<file path="src/rtl/stack_pkg.sv">
// rtl/stack_pkg.sv - shared command encodings and default sizes for the operand stack
package stack_pkg;

    localparam int STK_WIDTH_DEF = 16;
    localparam int STK_DEPTH_DEF = 16;

    // Encodings 3'b110/3'b111 are deliberately absent and decode as NOP
    typedef enum logic [2:0] {
        NOP    = 3'b000,
        PUSH   = 3'b001,
        POP    = 3'b010,
        REDUCE = 3'b011,
        DUP    = 3'b100,
        SWAP   = 3'b101
    } stk_op_t;

endpackage

</file>
<file path="src/rtl/stack_regfile.sv">
// rtl/stack_regfile.sv - DEPTH x WIDTH register array, two async read ports, two sync write ports
module stack_regfile #(
    parameter int WIDTH = 16,
    parameter int DEPTH = 16,
    parameter int AW    = $clog2(DEPTH)
) (
    input  logic             clk,
    input  logic             i_we_a,
    input  logic [AW-1:0]    i_waddr_a,
    input  logic [WIDTH-1:0] i_wdata_a,
    input  logic             i_we_b,
    input  logic [AW-1:0]    i_waddr_b,
    input  logic [WIDTH-1:0] i_wdata_b,
    input  logic [AW-1:0]    i_raddr_a,
    output logic [WIDTH-1:0] o_rdata_a,
    input  logic [AW-1:0]    i_raddr_b,
    output logic [WIDTH-1:0] o_rdata_b
);

    logic [WIDTH-1:0] r_mem [DEPTH];

    // Port B is only used by SWAP, whose two addresses never coincide
    always_ff @(posedge clk) begin
        if (i_we_a) r_mem[i_waddr_a] <= i_wdata_a;
        if (i_we_b) r_mem[i_waddr_b] <= i_wdata_b;
    end

    assign o_rdata_a = r_mem[i_raddr_a];
    assign o_rdata_b = r_mem[i_raddr_b];

endmodule

</file>
<file path="src/rtl/operand_stack.sv">
// rtl/operand_stack.sv - LIFO operand stack presenting NOS/TOS to the ALU and committing results
module operand_stack
    import stack_pkg::*;
#(
    parameter int WIDTH = STK_WIDTH_DEF,
    parameter int DEPTH = STK_DEPTH_DEF,
    parameter int CNT_W = $clog2(DEPTH) + 1
) (
    input  logic             clk,
    input  logic             rst_n,
    input  logic [2:0]       stk_op,
    input  logic [WIDTH-1:0] push_data,
    input  logic [WIDTH-1:0] alu_result,
    input  logic             err_clr,
    output logic [WIDTH-1:0] operand1,
    output logic [WIDTH-1:0] operand2,
    output logic [CNT_W-1:0] count,
    output logic             full,
    output logic             empty,
    output logic             overflow,
    output logic             underflow
);

    localparam int AW = $clog2(DEPTH);

    logic [CNT_W-1:0] r_count;
    logic             r_overflow;
    logic             r_underflow;

    logic             w_full, w_empty, w_lt2;
    logic [AW-1:0]    w_push_idx, w_tos_idx, w_nos_idx;
    logic [WIDTH-1:0] w_tos_raw, w_nos_raw;
    logic             w_we_a, w_we_b;
    logic [AW-1:0]    w_waddr_a, w_waddr_b;
    logic [WIDTH-1:0] w_wdata_a, w_wdata_b;
    logic             w_inc, w_dec, w_ovf, w_unf;

    assign w_full     = (r_count == CNT_W'(DEPTH));
    assign w_empty    = (r_count == '0);
    assign w_lt2      = (r_count < CNT_W'(2));
    assign w_push_idx = AW'(r_count);
    assign w_tos_idx  = AW'(r_count - CNT_W'(1));
    assign w_nos_idx  = AW'(r_count - CNT_W'(2));

    always_comb begin
        w_we_a    = 1'b0;
        w_we_b    = 1'b0;
        w_waddr_a = w_push_idx;
        w_waddr_b = w_nos_idx;
        w_wdata_a = push_data;
        w_wdata_b = w_tos_raw;
        w_inc     = 1'b0;
        w_dec     = 1'b0;
        w_ovf     = 1'b0;
        w_unf     = 1'b0;
        case (stk_op)
            PUSH: begin
                if (w_full) w_ovf = 1'b1;
                else begin
                    w_we_a = 1'b1;
                    w_inc  = 1'b1;
                end
            end
            POP: begin
                if (w_empty) w_unf = 1'b1;
                else         w_dec = 1'b1;
            end
            REDUCE: begin
                if (w_lt2) w_unf = 1'b1;
                else begin
                    w_we_a    = 1'b1;
                    w_waddr_a = w_nos_idx;
                    w_wdata_a = alu_result;
                    w_dec     = 1'b1;
                end
            end
            DUP: begin
                if (w_empty)     w_unf = 1'b1;
                else if (w_full) w_ovf = 1'b1;
                else begin
                    w_we_a    = 1'b1;
                    w_wdata_a = w_tos_raw;
                    w_inc     = 1'b1;
                end
            end
            SWAP: begin
                if (w_lt2) w_unf = 1'b1;
                else begin
                    w_we_a    = 1'b1;
                    w_waddr_a = w_tos_idx;
                    w_wdata_a = w_nos_raw;
                    w_we_b    = 1'b1;
                end
            end
            default: ;
        endcase
    end

    // Gate writes with reset so a command pending under reset leaves storage untouched
    stack_regfile #(
        .WIDTH (WIDTH),
        .DEPTH (DEPTH),
        .AW    (AW)
    ) u_regfile (
        .clk       (clk),
        .i_we_a    (w_we_a & rst_n),
        .i_waddr_a (w_waddr_a),
        .i_wdata_a (w_wdata_a),
        .i_we_b    (w_we_b & rst_n),
        .i_waddr_b (w_waddr_b),
        .i_wdata_b (w_wdata_b),
        .i_raddr_a (w_tos_idx),
        .o_rdata_a (w_tos_raw),
        .i_raddr_b (w_nos_idx),
        .o_rdata_b (w_nos_raw)
    );

    // A new error in the same cycle as err_clr wins over the clear
    always_ff @(posedge clk or negedge rst_n) begin
        if (!rst_n) begin
            r_count     <= '0;
            r_overflow  <= 1'b0;
            r_underflow <= 1'b0;
        end else begin
            if (w_inc)      r_count <= r_count + CNT_W'(1);
            else if (w_dec) r_count <= r_count - CNT_W'(1);
            r_overflow  <= (r_overflow  & ~err_clr) | w_ovf;
            r_underflow <= (r_underflow & ~err_clr) | w_unf;
        end
    end

    assign operand2  = w_empty ? '0 : w_tos_raw;
    assign operand1  = w_lt2   ? '0 : w_nos_raw;
    assign count     = r_count;
    assign full      = w_full;
    assign empty     = w_empty;
    assign overflow  = r_overflow;
    assign underflow = r_underflow;

endmodule

</file>
<file path="config.mk">
export PLATFORM = ihp-sg13g2
export DESIGN_NAME = operand_stack
export DESIGN_NICKNAME = d
export VERILOG_FILES = /design/src/rtl/stack_pkg.sv /design/src/rtl/stack_regfile.sv /design/src/rtl/operand_stack.sv
export SDC_FILE = /design/constraint.sdc
export NUM_CORES = 1
export LEC_CHECK = 0
export ABC_AREA = 1
export BUFFER_PORTS_ARGS = -buffer_cell sg13g2_buf_2
export CAP_MARGIN = 25
export CORE_UTILIZATION = 25
export DETAILED_ROUTE_END_ITERATION = 8
export RECOVER_POWER = 50
export SYNTH_ARGS = -nofsm -noshare
export SYNTH_HDL_FRONTEND = slang
export SYNTH_SLANG_ARGS = --single-unit
</file>
<file path="constraint.sdc">
create_clock -name clk -period 1.88 [get_ports clk]
set_input_delay 0.282 -clock clk [delete_from_list [all_inputs] [get_ports clk]]
set_output_delay 0.282 -clock clk [all_outputs]
set_load 0.05 [all_outputs]
</file>
==> impl_metrics.py <==
metrics = {
    "sta": {
        "tightestPinTransition_ns": 0.2985,
        "slew_headroom_pct": 88.09,
        "finalClockSkew_ns": 0.008692,
        "slew_violations": 0,
        "timing.final.crit_share_pct": 109.6,
        "fmax_ghz": 0.4852,
        "drv_fanout": 0,
        "fin_ws_ns": -0.1808,
        "finalSetupViolations": 286,
        "rsz0062_at_grt": "true",
        "fin_worst_hold_slack_ns": 0.1660,
        "fin_crit_ns": 2.061,
        "timing_hold_violations_final": 0,
    },
    "synth": {
        "synth_warnings": 1,
        "ys_top_cells_by_count": "1141 x nand2_1, 330 x nand3_1, 263 x dfrbpq_1, 212 x nor2_1, 139 x nand2_2",
        "yosys-top-cells-area": "dfrbpq_1 36%, nand2_1 23%, nand3_1 8.4%",
        "syn_inst": 2879,
        "synth_seq_cells": 263,
        "synth.avg_cell_area_um2": 12.43,
        "yosysSeqAreaShare_pct": 35.99,
        "yosys.area.top_type": "dfrbpq_1",
        "synthDistinctLibCells": 27,
        "ys.flop_type": "dfrbpq_1",
        "synth_most_common_cell": "nand2_1",
        "syn_area_um2": 35800,
        "synth_top_area_share_pct": 35.99,
    },
    "critical_path": {
        "cp-start-kind": "register",
        "crit_top_cell": "buf_8",
        "slowest_delay_ns": 0.21,
        "crit_slowest_cell": "dfrbpq_2",
        "crit_type": "reg -> out",
        "cp-end-kind": "output port",
        "required_ns": 1.60,
        "critPathTopFamily": "buffers and inverters",
        "crit_buf_inv": 6,
        "arrival_ns": 1.78,
        "path_cells": "buf_8 -> nor2_2 -> buf_8 -> nand2_2 -> xnor2_1 -> buf_8 -> buf_8 -> nand3_1 -> buf_2 -> a21oi_2 -> buf_8",
        "worstPathMaxFanout": 6,
    },
    "clock_network": {
        "cts.root.buffer_cell": "buf_16",
        "cts_buffers": 42,
        "cts.reportedPaths.clkPinSlew_ns": 0.03,
        "cts.sinks": 263,
        "cts_tree": "built",
        "clock_latency_ns": 0.29,
        "hold_buffers": 0,
        "clk_path_buf_depth": 3,
        "htreeDepth": 3,
    },
    "die": {
        "tapCellCount": 0,
        "die_w_um": 413.4,
        "rows": 99,
        "initial_core_util_pct": 25.32,
        "ios": 79,
        "die_area_um2": 170900,
        "coreArea_um2": 141400,
        "die_h_um": 413.4,
    },
    "routing": {
        "final_antenna_net_count": 0,
        "drtIter0Drc": 1745,
        "metal4WireLength_um": 8232,
        "top_layer_used": "Metal5",
        "drtPass1Iterations": 5,
        "via_count": 21546,
        "metal3WireLength_um": 50050,
        "wire_per_inst_um": 29.97,
        "wl_metal2_um": 51270,
        "drc_errors": 0,
        "drt_wl_total_um": 109700,
        "routed_via_density": 5.887,
    },
    "pwr": {
        "p_per_area_nw_per_um2": 854.8,
        "vdd_drop_max_v": 0.04348,
        "p_leak_nw": 6161,
    },
    "run": {
        "drv_cap": 0,
    },
    "cells_and_area": {
        "fin_nets": 3692,
        "syn2layout_area_growth_pct": 35.38,
        "drive_gt1_share_pct": 29.23,
        "n_antenna_cell": 0,
        "layout.cells.non_filler": 3660,
    },
    "min_path": {
        "hp-class": "in -> reg",
    },
    "global_route": {
        "grt_pass1_vias": 20323,
        "grt_usage_pct": 8.018,
        "antenna_found_initial": 0,
        "grt_max_degree": 9,
        "grt_pass1_wl_um": 156500,
        "grt_overflow_total": 0,
    },
    "place": {
        "dpl_worst_slack_ns": -0.2717,
        "numPortBuffers": 78,
        "gp_congestion": 0.5205,
        "placed_cells": 3474,
        "dpl.hpwl_um": 85050,
    },
    "status": {
        "status": "finished, violations left",
        "violations": "setup timing",
    },
}
-- registers in the layout, indices dropped and copies added, names as in the netlist --
signal / cells
overflow: 1
count: 5
u_regfile.r_mem: 256
underflow: 1
-- per-stage QoR --
step | total power [mW] | util, % | cell area (µm²) | setup TNS [ns]
floorplan | 21.84 | - | 37670 | 0
global placement | 29.67 | 29.13 | 41180 | -32.30
detailed placement | 29.79 | 29.13 | 41180 | -43.22
CTS | 39.49 | 32.78 | 46340 | -25.21
global route | 43.22 | 34.28 | 48460 | -48.71
finish | 41.43 | 34.28 | 48460 | -20.72
-- logic make-up (layout without fill, tap and decap cells) --
logic type	Yosys count	count (layout)	share of synthesized area (%)
other	1	256	0.02028
AND/OR/NAND/NOR	1923	1923	43.14
buffers and inverters	403	929	13.11
XOR/XNOR	9	9	0.3650
AO/OA/AOI/OAI	280	280	7.370
flip-flops	263	263	35.99
-- report_power, final --
group | internal [mW] | switching, mW
sequential | 10.5 | 1.33
clock | 3.79 | 1.91
combinational | 10.6 | 13.3
total | 24.9 | 16.5
-- worst reg2reg max path, stage delays in order, from the launching register on --
cell and delay (ns):
dfrbpq_2 0.21, buf_8 0.09, nor2_2 0.10, buf_8 0.11, xnor2_1 0.18, buf_8 0.15, buf_16 0.08, nand2_2 0.06
nand3_1 0.10, buf_1 0.10, nand3_1 0.17, a21oi_1 0.12, nand2_1 0.10, buf_8 0.11, buf_16 0.09, nand2_2 0.03
nand3_1 0.09
-- layout by cell type (no fill, tap or decap), drive strengths merged --
cell / n
xnor2: 9
nand4: 1
a21oi: 97
dfrbpq: 263
nand3: 330
o21ai: 128
nand2: 1280
a22oi: 55
buf: 780
nor2: 242
inv: 149
nand2b: 10
and2: 2
tiehi: 256
nor2b: 23
nor3: 35
-- worst paths after layout --
check | start | cells after the start | end | slack (ns)
worst max-delay path | count[1] | 11 | operand2[10] | -0.18
worst min-delay path | err_clr | 2 | overflow | 0.17
worst max register to register | count[1] | 16 | u_regfile.r_mem[7][0] | -0.17
worst min register to register | u_regfile.r_mem[2][0] | 2 | u_regfile.r_mem[2][0] | 0.31
max in group asynchronous | rst_n | 2 | count[0] | 1.30
min in group asynchronous | rst_n | 2 | count[2] | 0.55
-- cell type report --
class / count / area (µm²)
Clock buffer: 49 / 2223
Clock inverter: 1 / 5.443
Fill cell: 9304 / 92900
Inverter: 148 / 961.6
Multi-Input combinational cell: 2212 / 19430
Sequential cell: 263 / 12890
Tie cell: 256 / 1858
Timing Repair Buffer: 731 / 11100
-- what timing repair did --
action,CTS,global route
resized for setup,392,294
pin swaps,156,159
setup buffers,132,88
endpoints found under the setup margin,292,295
-- per-layer routing --
layer / GRT usage [%] / vias up
Metal4: 0.4997 / 15
Metal1: - / 10592
Metal3: 13.54 / 1032
Metal5: 0 / -
Metal2: 18.49 / 9907
No activity file was read; power rests on OpenSTA's default activity.
